==> src/rtl/pipeline_pkg.sv <==
// Shared definitions for the pipeline: load-width encodings and the
// write-back stall FSM state type.
package pipeline_pkg;

    // Load width encodings carried from MEM into WB (2'b11 is reserved
    // and behaves as a word load).
    localparam logic [1:0] LW_WORD = 2'b00;
    localparam logic [1:0] LW_HALF = 2'b01;
    localparam logic [1:0] LW_BYTE = 2'b10;

    // Write-back stage state: RUN retires freely, WAIT is stalled on a load.
    typedef enum logic {
        ST_RUN  = 1'b0,
        ST_WAIT = 1'b1
    } wb_state_t;

endpackage

==> src/rtl/load_aligner.sv <==
// Combinational load aligner: picks the addressed byte/half out of the raw
// memory word, sign- or zero-extends it, and flags misaligned accesses.
module load_aligner
    import pipeline_pkg::*;
(
    input  logic [31:0] i_data,
    input  logic [1:0]  i_off,
    input  logic [1:0]  i_width,
    input  logic        i_unsigned,
    output logic [31:0] o_data,
    output logic        o_misaligned
);

    logic [15:0] w_half;
    logic [7:0]  w_byte;

    // Lane select followed by extension according to the load width.
    always_comb begin
        // NOTE: every output gets a default first so no path leaves it unassigned (no latch).
        o_data       = i_data;
        o_misaligned = 1'b0;
        w_half       = i_off[1] ? i_data[31:16] : i_data[15:0];
        case (i_off)
            2'd0:    w_byte = i_data[7:0];
            2'd1:    w_byte = i_data[15:8];
            2'd2:    w_byte = i_data[23:16];
            default: w_byte = i_data[31:24];
        endcase

        case (i_width)
            LW_HALF: begin
                o_data       = {{16{~i_unsigned & w_half[15]}}, w_half};
                o_misaligned = i_off[0];
            end
            LW_BYTE: begin
                o_data       = {{24{~i_unsigned & w_byte[7]}}, w_byte};
                o_misaligned = 1'b0;
            end
            default: begin
                // Word and the reserved encoding both need a 4-byte aligned address.
                o_data       = i_data;
                o_misaligned = |i_off;
            end
        endcase
    end

endmodule

==> src/rtl/wb_stage.sv <==
// Write-back stage: MEM/WB pipeline register, load-data selection and the
// bounded stall on slow data memory with sticky error flags.
module wb_stage
    import pipeline_pkg::*;
#(
    parameter int TIMEOUT_CYCLES = 16
) (
    input  logic        clk,
    input  logic        rst,
    input  logic        mem_valid,
    input  logic        mem_shouldWriteRegister,
    input  logic [4:0]  mem_registerWriteAddress,
    input  logic [31:0] mem_aluOut,
    input  logic        mem_memOutOrAluOutWriteBackToRegFile,
    input  logic [1:0]  mem_loadWidth,
    input  logic        mem_loadUnsigned,
    input  logic [31:0] Data_in,
    input  logic        MIO_ready,
    output logic        wb_RegWrite,
    output logic [4:0]  wb_registerWriteAddress,
    output logic [31:0] wb_writeRegData,
    output logic        memStall,
    output logic [31:0] retiredCount,
    output logic        loadTimeout,
    output logic        loadMisaligned
);

    localparam int               CW      = $clog2(TIMEOUT_CYCLES + 1);
    localparam logic [CW-1:0]    CNT_MAX = CW'(TIMEOUT_CYCLES);

    // MEM/WB pipeline register
    logic        r_valid;
    logic        r_reg_write;
    logic [4:0]  r_addr;
    logic [31:0] r_alu_out;
    logic        r_is_load;
    logic [1:0]  r_width;
    logic        r_unsigned;

    // Stall control and status
    wb_state_t   r_state;
    logic [CW-1:0] r_wait_cnt;
    logic [31:0] r_retired;
    logic        r_load_timeout;
    logic        r_load_misaligned;

    logic [31:0] w_align_data;
    logic        w_align_mis;
    logic        w_misaligned;
    logic        w_load_live;

    load_aligner u_load_aligner (
        .i_data       (Data_in),
        .i_off        (r_alu_out[1:0]),
        .i_width      (r_width),
        .i_unsigned   (r_unsigned),
        .o_data       (w_align_data),
        .o_misaligned (w_align_mis)
    );

    // A misaligned load never waits for memory: it is suppressed and retires at once.
    assign w_misaligned = r_is_load & w_align_mis;
    assign w_load_live  = r_valid & r_is_load & ~w_misaligned;

    assign memStall = w_load_live & ~MIO_ready & (r_wait_cnt < CNT_MAX);

    assign wb_RegWrite = r_valid & r_reg_write & (r_addr != 5'd0)
                       & (~r_is_load | MIO_ready) & ~w_misaligned;
    assign wb_registerWriteAddress = r_addr;
    assign wb_writeRegData         = r_is_load ? w_align_data : r_alu_out;

    assign retiredCount   = r_retired;
    assign loadTimeout    = r_load_timeout;
    assign loadMisaligned = r_load_misaligned;

    // MEM/WB register: capture the MEM instruction unless the stage is frozen.
    always_ff @(posedge clk) begin
        // NOTE: sequential state uses non-blocking assignments so all registers update together at the edge.
        if (rst) begin
            r_valid     <= 1'b0;
            r_reg_write <= 1'b0;
            r_addr      <= 5'd0;
            r_alu_out   <= 32'd0;
            r_is_load   <= 1'b0;
            r_width     <= LW_WORD;
            r_unsigned  <= 1'b0;
        end else if (!memStall) begin
            r_valid     <= mem_valid;
            r_reg_write <= mem_shouldWriteRegister;
            r_addr      <= mem_registerWriteAddress;
            r_alu_out   <= mem_aluOut;
            r_is_load   <= mem_memOutOrAluOutWriteBackToRegFile;
            r_width     <= mem_loadWidth;
            r_unsigned  <= mem_loadUnsigned;
        end
    end

    // Stall FSM: count stall cycles and abandon the load once the budget is spent.
    always_ff @(posedge clk) begin
        if (rst) begin
            r_state        <= ST_RUN;
            r_wait_cnt     <= '0;
            r_load_timeout <= 1'b0;
        end else begin
            case (r_state)
                ST_RUN: begin
                    if (memStall) begin
                        r_state    <= ST_WAIT;
                        r_wait_cnt <= CW'(1);
                    end
                end
                ST_WAIT: begin
                    if (memStall) begin
                        r_wait_cnt <= r_wait_cnt + CW'(1);
                    end else begin
                        r_state    <= ST_RUN;
                        r_wait_cnt <= '0;
                        // Leaving WAIT without data means the budget ran out.
                        if (w_load_live && !MIO_ready) begin
                            r_load_timeout <= 1'b1;
                        end
                    end
                end
                default: begin
                    r_state    <= ST_RUN;
                    r_wait_cnt <= '0;
                end
            endcase
        end
    end

    // Retirement counter and sticky misaligned flag.
    always_ff @(posedge clk) begin
        if (rst) begin
            r_retired         <= 32'd0;
            r_load_misaligned <= 1'b0;
        end else begin
            if (r_valid && !memStall) begin
                r_retired <= r_retired + 32'd1;
            end
            if (r_valid && w_misaligned) begin
                r_load_misaligned <= 1'b1;
            end
        end
    end

endmodule

==> config.mk <==
export PLATFORM = ihp-sg13g2
export DESIGN_NAME = wb_stage
export DESIGN_NICKNAME = d
export VERILOG_FILES = /design/src/rtl/pipeline_pkg.sv /design/src/rtl/load_aligner.sv /design/src/rtl/wb_stage.sv
export SDC_FILE = /design/constraint.sdc
export NUM_CORES = 1
export LEC_CHECK = 0
export BUFFER_PORTS_ARGS = -buffer_cell sg13g2_buf_2
export CAP_MARGIN = 20
export CORE_MARGIN = 20
export CORE_UTILIZATION = 60
export CTS_BUF_LIST = sg13g2_buf_4
export CTS_CLUSTER_SIZE = 5
export DETAILED_ROUTE_END_ITERATION = 6
export GPL_ROUTABILITY_DRIVEN = 0
export HOLD_SLACK_MARGIN = 0.08
export PLACE_DENSITY = 0.9
export SLEW_MARGIN = 25
export SYNTH_ARGS = -nofsm -noshare
export SYNTH_HDL_FRONTEND = slang
export SYNTH_SLANG_ARGS = --single-unit
==> constraint.sdc <==
create_clock -name clk -period 2.4 [get_ports clk]
set_input_delay 0.36 -clock clk [delete_from_list [all_inputs] [get_ports clk]]
set_output_delay 0.36 -clock clk [all_outputs]
set_load 0.02 [all_outputs]
Word-level counts from Yosys, hierarchy flattened. Cells that the tools add are included.

Bits in registers: 83. Bits in latches: 0. Memory bits (writable): 0. Bits in read-only memories: 0. Logic and storage cells: 56. Memories kept: 0.

Add/sub/neg operators: 2. Multiply operators: 0. Div/mod/pow operators: 0. Magnitude comparators: 1. Equality and inequality tests: 5. Shifts and indexed selects: 0. Muxes and demuxes: 9. Bitwise logic cells: 18. Reductions and logical operators: 9.

Operators by type and width (count): $pmux W32 S2 (1); $add A32 B1 Y32 const B (1); $mux W32 (1); $pmux W8 S3 (1); $mux W16 (1); $and A1 B1 Y1 (11); $mux W5 (2); $pmux W5 S2 (1); $not A1 Y1 (6); $add A5 B1 Y5 const B (1); $lt A5 B5 Y1 const B (1); $reduce_bool A5 Y1 (1); $eq A2 B1 Y1 const B (2); $eq A2 B2 Y1 const B (2); $logic_and A1 B1 Y1 (3); $reduce_and A3 Y1 (1); $logic_not A1 Y1 (2); $logic_not A2 Y1 (1); $ne A2 B2 Y1 const B (1); $pmux W1 S2 (1); $reduce_or A2 Y1 (1); $mux W1 (1); $or A1 B1 Y1 (1).

Depth between registers and ports, before layout. Gate-level depths: netlist of run 1.

Word-level depth: 9. Gate-level depth with buffers: 10. Depth with buffers taken out: 6.

Modules after synthesis. A second synthesis of run 1 with hierarchy kept.

Cells, all modules: 592. Area, all modules: 9334.4 µm².

By module, submodules not included: wb_stage (instances 1, cells each 447, area an instance 7780.1 µm², seq. area each 4066.1 µm²); load_aligner (instances 1, cells each 145, area an instance 1554.3 µm², seq. area each 0.0 µm²).

Worst setup path before layout of run 1. OpenSTA, ideal clock, no wires.

Path kind: reg2out. Start: register r_width[0]. End: output wb_writeRegData[21]. Arrival time: 1.039 ns. Required time: 2.040 ns. Path slack: 1.001 ns. Cell stages (with the launch flop): 9. Path buffers: 3. Path through: dfrbpq_1 -> buf_4 -> nand3b_1 -> buf_2 -> and2_1 -> o21ai_1 -> a21oi_2 -> buf_4 -> a22oi_1.

Cells in the longest elaborated chain, start to end: 3. Elaborated cells between the ends (all ways): 4. Classes of those cells: 2 x eq/ne; 2 x mux.

Ends and longest elaborated chain: start, declared (RTL line wb_stage.sv:37) `logic [1:0] r_width;`; start signal, assigned (RTL line wb_stage.sv:93) `r_width <= mem_loadWidth;`; $eq A2 B2 Y1 or $eq A2 B1 Y1 (tied branches) (RTL line load_aligner.sv:30) `case (i_width)`; $pmux W32 S2 * (RTL line load_aligner.sv:30); $mux W32 * (RTL line wb_stage.sv:70) `assign wb_writeRegData = r_is_load ? w_align_data : r_alu_out;`; end, declared (RTL line wb_stage.sv:21) `output logic [31:0] wb_writeRegData,`.

Mark *: on every way between the ends. The rest lies on a longest branch, timed or not.

Worst setup path in the final report of run 1.
Start: register r_width[1]. End: output wb_writeRegData[26].

Same word-level chain as after synthesis.

==> results of run 1 <==
-- flip-flops by register name, summed over array words and instances (netlist names) --
signal and flops:
r_alu_out 32, retiredCount 32, r_wait_cnt 5, wb_registerWriteAddress 5
r_width 2, loadMisaligned 1, loadTimeout 1, r_is_load 1
r_reg_write 1, r_state 1, r_unsigned 1, r_valid 1
-- worst max-delay path: stages, from the launching register on --
cell and delay, ps:
dfrbpq_1 200, buf_1 150, nand3b_1 300, and2_1 160, o21ai_1 110, a21oi_2 130, buf_1 160, a22oi_1 120
buf_2 130
-- cell type report --
class / instances / area (um2)
multi-input cells: 457 / 4430
fillers: 708 / 3640
repair buffers: 208 / 1790
flip-flops and latches: 83 / 4070
clock buffers: 17 / 247
tie cells: 83 / 602
clock inverters: 13 / 70.8
inverters: 46 / 254
-- layer usage --
layer   routed length, um  track usage (%)  vias to the layer above
Metal1                  -                -                     2668
Metal5                  0                0                        -
Metal2              11700             29.2                     2332
Metal3               9350             16.1                      194
Metal4               1110            0.169                        0
-- cell usage in the layout, fill, tap and decap left out, types with 8 or more instances in the layout --
cell type / Yosys / layout
buf_1: 25 / 55
nor4_1: 12 / 12
nand2_1: 134 / 134
tiehi: 1 / 83
o21ai_1: 22 / 22
a22oi_1: 34 / 34
buf_2: 7 / 152
a21oi_1: 73 / 73
buf_4: 7 / 18
inv_1: 44 / 57
nor2_1: 47 / 47
nand3_1: 9 / 9
nor2b_1: 24 / 24
mux2_1: 31 / 31
and2_1: 8 / 8
nand4_1: 10 / 10
dfrbpq_1: 83 / 83
-- path summary, 6_finish.rpt --
check | start | end | slack [ps] | depth (start not counted)
min reg2reg | r_alu_out[17] | r_alu_out[17] | 300 | 2
max reg2reg | retiredCount[7] | retiredCount[28] | 660 | 6
max | r_width[1] | wb_writeRegData[26] | 310 | 8
min | mem_memOutOrAluOutWriteBackToRegFile | r_is_load | 230 | 3
-- metrics by stage --
step | hold slack [ps] | instance area, um2
global route | 203 | 11500
finish | 231 | 11500
CTS | 216 | 11500
global placement | 283 | 11100
detailed placement | 290 | 11100
floorplan | 273 | 10000
-- cells by family (layout without fill, tap and decap cells) --
logic type	count (synthesis)	in the layout	share of synthesized area [%]
flops	83	83	43.2
simple gates	284	284	26.0
buf+inv	97	284	9.63
xor+xnor	2	2	0.309
mux	31	31	5.98
other cells	1	83	0.0772
compound gates	140	140	14.7
-- power by group through the flow --
| stage | Clock (W) | Sequential [W] | Combinational, W |
|---|---|---|---|
| 5_1_grt | 0.000664 | 0.00192 | 0.000351 |
| 2_1_floorplan | 0 | 0.00194 | 0.000188 |
| 3_3_place_gp | 0 | 0.00195 | 0.000304 |
| 4_1_cts | 0.000619 | 0.00192 | 0.000317 |
| 3_5_place_dp | 0 | 0.00195 | 0.000315 |
| 6_report | 0.000607 | 0.00192 | 0.000323 |
==> results.txt, run 1 <==
outcome: complete, but fails checks
violated checks: fanout limit
YS warnings: 1
max-slew violation count: 0
largest net degree at the start of global routing: 17
clk root buf: buf_4
clk_skew: 9.51 ps
Synth area leaders: dfrbpq_1 43%, nand2_1 10%, a21oi_1 7.0%
IO Port Bufs: 150
kind of critical path: reg -> out
Synth top cells by count: 134 x nand2_1, 83 x dfrbpq_1, 73 x a21oi_1
register bit count reported by yosys: 83
layout net count: 974
pwr dens: 249 nW/um2
final hold vios: 0
top-count cell post-synth: nand2_1
total global routing overflow: 0
worst vdd ir: 5.90 mV
Hold Path Class: in -> reg
endpoints failing setup: 0
site row count: 32
crit start category: flip-flop
total power after layout: 0.00285 W
Starting Density: 62.3%
post-synthesis sequential area ratio: 43.2%
Gate Count Post-Synth: 638
chip height: 165 um
internal power: 0.00230 W
first-pass GRT wire length: 33800 um
gr usage total: 11.0%
highest clock rate: 478 MHz
initial antenna violation count: 0
Layout Cells excl Fill: 907
Remaining DRCs: 0
final core utilization: 75.9%
Setup TNS: 0 ps
htree depth: 4
crit end category: primary output
total of max-cap violations: 0
TritonCTS clock tree: built
RSZ-0062 raised after global routing: no
cell taking the most area after synthesis: dfrbpq_1
sw power: 0.000552 W
clock tree buffer depth: 2
worst slew pin tran: 434 ps
cts repair resizes: 0
worst relative slew slack: 82.7%
WP data arrival: 1730 ps
placed insts: 877
period utilization: 87.2%
vias in the first global route: 5107
worst-path fanout max: 8
Ports: 151
worst endpoint required time: 2040 ps
First-pass DRT Iterations: 4
Post-Place Setup Slack: 662 ps
post-synth top area share: 43.2%
CTS Buf Count: 17
post-synthesis cell type count: 37
HPWL after DPL: 18400 um
Vias: 5194
Tapcells: 0
DRT iter0 DRCs: 280
Post-Syn Area per Cell: 14.7 um2
clk sink count: 83
area grow syn2layout: 21.8%
Clk Latency, worst-skew pair: 290 ps
Flop pwr share: 67.4%
max-fanout violation count: 1
Lkg Pwr: 288 nW
mean number of vias per cell: 5.73
min Tclk post-route: 2090 ps
Post-CTS Hold Fix Bufs: 0
Final ANT Viol Nets: 0
layout cell share with drive strength beyond 1: 20.8%
Clk pwr share: 21.3%
Most used DFF post-synth: dfrbpq_1
Die X: 165 um
clk slew on worst S/H paths: 50 ps
full die area: 27300 um2
Worst Slack Setup Final: 308 ps
setup bufs post-CTS: 0
area of the mapped netlist: 9410 um2
core area: 15100 um2
Switching Share: 19.3%
Ant. Diodes: 0
wire per inst: 24.4 um
Comb pwr share: 11.3%
final WL: 22100 um
Power figures use the tool's default switching activity.
==> run 2: changes to the inputs <==
--- a/config.mk
+++ b/config.mk
@@ -7,6 +7,7 @@
 export LEC_CHECK = 0
 export BUFFER_PORTS_ARGS = -buffer_cell sg13g2_buf_2
 export CAP_MARGIN = 20
+export CORE_ASPECT_RATIO = 1.1
 export CORE_MARGIN = 20
 export CORE_UTILIZATION = 60
 export CTS_BUF_LIST = sg13g2_buf_4
==> results.txt, run 2 (synthesized netlist as in run 1, its figures left out) <==
outcome: complete, but fails checks
violated checks: fanout limit
clock tree buffer depth: 2 (unchanged)
Clk Latency, worst-skew pair: 290 ps (about the same)
min Tclk post-route: 2190 ps (+99.1 ps)
final hold vios: 0 (unchanged)
clk sink count: 83 (unchanged)
Final ANT Viol Nets: 0 (unchanged)
WL Metal2: 11800 um (+1.2%)
crit start category: flip-flop
site row count: 34 (+6.3%)
Ports: 151 (unchanged)
worst-path fanout max: 8 (unchanged)
DRT iter0 DRCs: 356 (+27%)
Post-CTS Hold Fix Bufs: 0 (unchanged)
setup bufs post-CTS: 0 (unchanged)
CP Cell Sequence: buf_1, inv_2, a21oi_1, o21ai_1, a21oi_2, buf_1, buf_1, a22oi_1, buf_2
first-pass GRT wire length: 33600 um (-0.74%)
core area: 15300 um2 (+1.3%)
kind of critical path: reg -> out
chip height: 171 um (+3.7%)
pwr dens: 248 nW/um2 (-0.29%)
Metal3 usage: 14.4% (-1.7 points)
Remaining DRCs: 0 (unchanged)
area grow syn2layout: 22.0%
clk_skew: 10.3 ps (+0.788 ps)
Starting Density: 61.5% (-0.83 points)
mean number of vias per cell: 5.83 (+1.8%)
total global routing overflow: 0 (unchanged)
cell at the slowest stage of the critical path: dfrbpq_1
critical path's most frequent cell: buf_1
vias in the first global route: 5027 (-1.6%)
TritonCTS clock tree: built
Vias: 5306 (+2.2%)
htree depth: 4 (unchanged)
Die X: 159 um (-3.5%)
max-slew violation count: 0 (unchanged)
max-fanout violation count: 1 (unchanged)
Worst path top cell family by delay: buffers and inverters
largest net degree at the start of global routing: 17 (unchanged)
Metal4 Routed Length: 1650 um (+48%)
Setup TNS: 0 ps (unchanged)
fill count: 717 (+1.3%)
Area after DPL: 11100 um2 (unchanged)
Lkg Pwr: 298 nW (+3.5%)
clk slew on worst S/H paths: 50 ps (about the same)
final WL: 21900 um (-0.93%)
worst endpoint required time: 2040 ps (about the same)
number of buffers and inverters on the critical path: 5 (+2)
worst vdd ir: 6.47 mV (+9.7%)
total of max-cap violations: 0 (unchanged)
highest clock rate: 456 MHz (-4.5%)
Metal3 routed WL: 8460 um (-9.5%)
GRT Metal4 Usage: 0.722% (+0.55 points)
most frequent cells in the layout: 152 x buf_2, 134 x nand2_1, 83 x dfrbpq_1, 83 x tiehi, 73 x a21oi_1
crit end category: primary output
clk root buf: buf_4
period utilization: 91.3% (+4.1 points)
RSZ-0062 raised after global routing: no
worst slew pin tran: 361 ps (-72.8 ps)
WP data arrival: 1830 ps (+100 ps)
gr usage total: 10.8% (-0.18 points)
gr busiest metal: Metal2
layout cell share with drive strength beyond 1: 20.7% (-0.18 points)
Hold Path Class: in -> reg
full die area: 27300 um2 (about the same)
CTS Buf Count: 17 (unchanged)
commonest non-fill, non-tap cell in the layout: buf_2
Ant. Diodes: 0 (unchanged)
IO Port Bufs: 150 (unchanged)
Tapcells: 0 (unchanged)
layout net count: 977 (+0.31%)
Metal2 Use GR: 30.4% (+1.2 points)
cts repair resizes: 0 (unchanged)
slowest cell delay on critical path: 240 ps (-60 ps)
worst relative slew slack: 85.6% (+2.9 points)
HPWL after DPL: 18300 um (-0.69%)
initial antenna violation count: 0 (unchanged)
cell area after layout: 11500 um2 (+0.13%)
wire per inst: 24.1 um (-1.3%)
First-pass DRT Iterations: 5 (+1)
endpoints failing setup: 0 (unchanged)
run 2: cell count changes in the layout (fill, tap and decap cells not counted):
cell and delta:
buf_1 +4, buf_4 -1
run 2: worst paths after layout:
check | end | start | cells past startpoint | slack [ps]
max | wb_writeRegData[21] | r_alu_out[1] | 9 | 210
min | r_alu_out[8] | mem_aluOut[8] | 3 | 240
max reg2reg | retiredCount[24] | retiredCount[8] | 6 | 690
min reg2reg | r_alu_out[18] | r_alu_out[18] | 2 | 300
run 2: layer usage:
metal	vias up	part of all wire (%)
Metal5	-	0.018
Metal3	256	39
Metal1	2677	-
Metal2	2371	54
Metal4	2	7.5
run 2: tightest hold or removal path: cells and delay by family:
kind                   cells  cell delay [ps]
and+or+nand+nor            1               30
buffers and inverters      1               60
AOI/OAI and AO/OA          1               50
run 2: stage by stage:
step                      total power (W)  cells  util, %  worst slack (ps)  hold slack (ps)
after floorplan                   0.00213    720        -              1000              273
after global placement            0.00225    878     72.8               618              282
after detailed placement          0.00226    878     72.8               479              285
after CTS                         0.00285    908     74.9               148              223
after global routing              0.00294    910     75.0              66.3              212
final                             0.00285    910     75.0               209              239
run 2: where the power goes:
part	switching, W	internal, W
combinational	0.000201	0.000120
clock	0.000329	0.000275
sequential	0.0000176	0.00191
total	0.000547	0.00230
run 2: layout make-up:
| cell class | instances | area (um2) | share of cell area [%] |
|---|---|---|---|
| Multi-Input combinational cell | 457 | 4430 | 38.6 |
| Sequential cell | 83 | 4070 | 35.4 |
| Timing Repair Buffer | 211 | 1810 | 15.7 |
| Tie cell | 83 | 602 | 5.25 |
| Inverter | 46 | 254 | 2.21 |
| Clock buffer | 17 | 247 | 2.15 |
| Clock inverter | 13 | 70.8 | 0.617 |
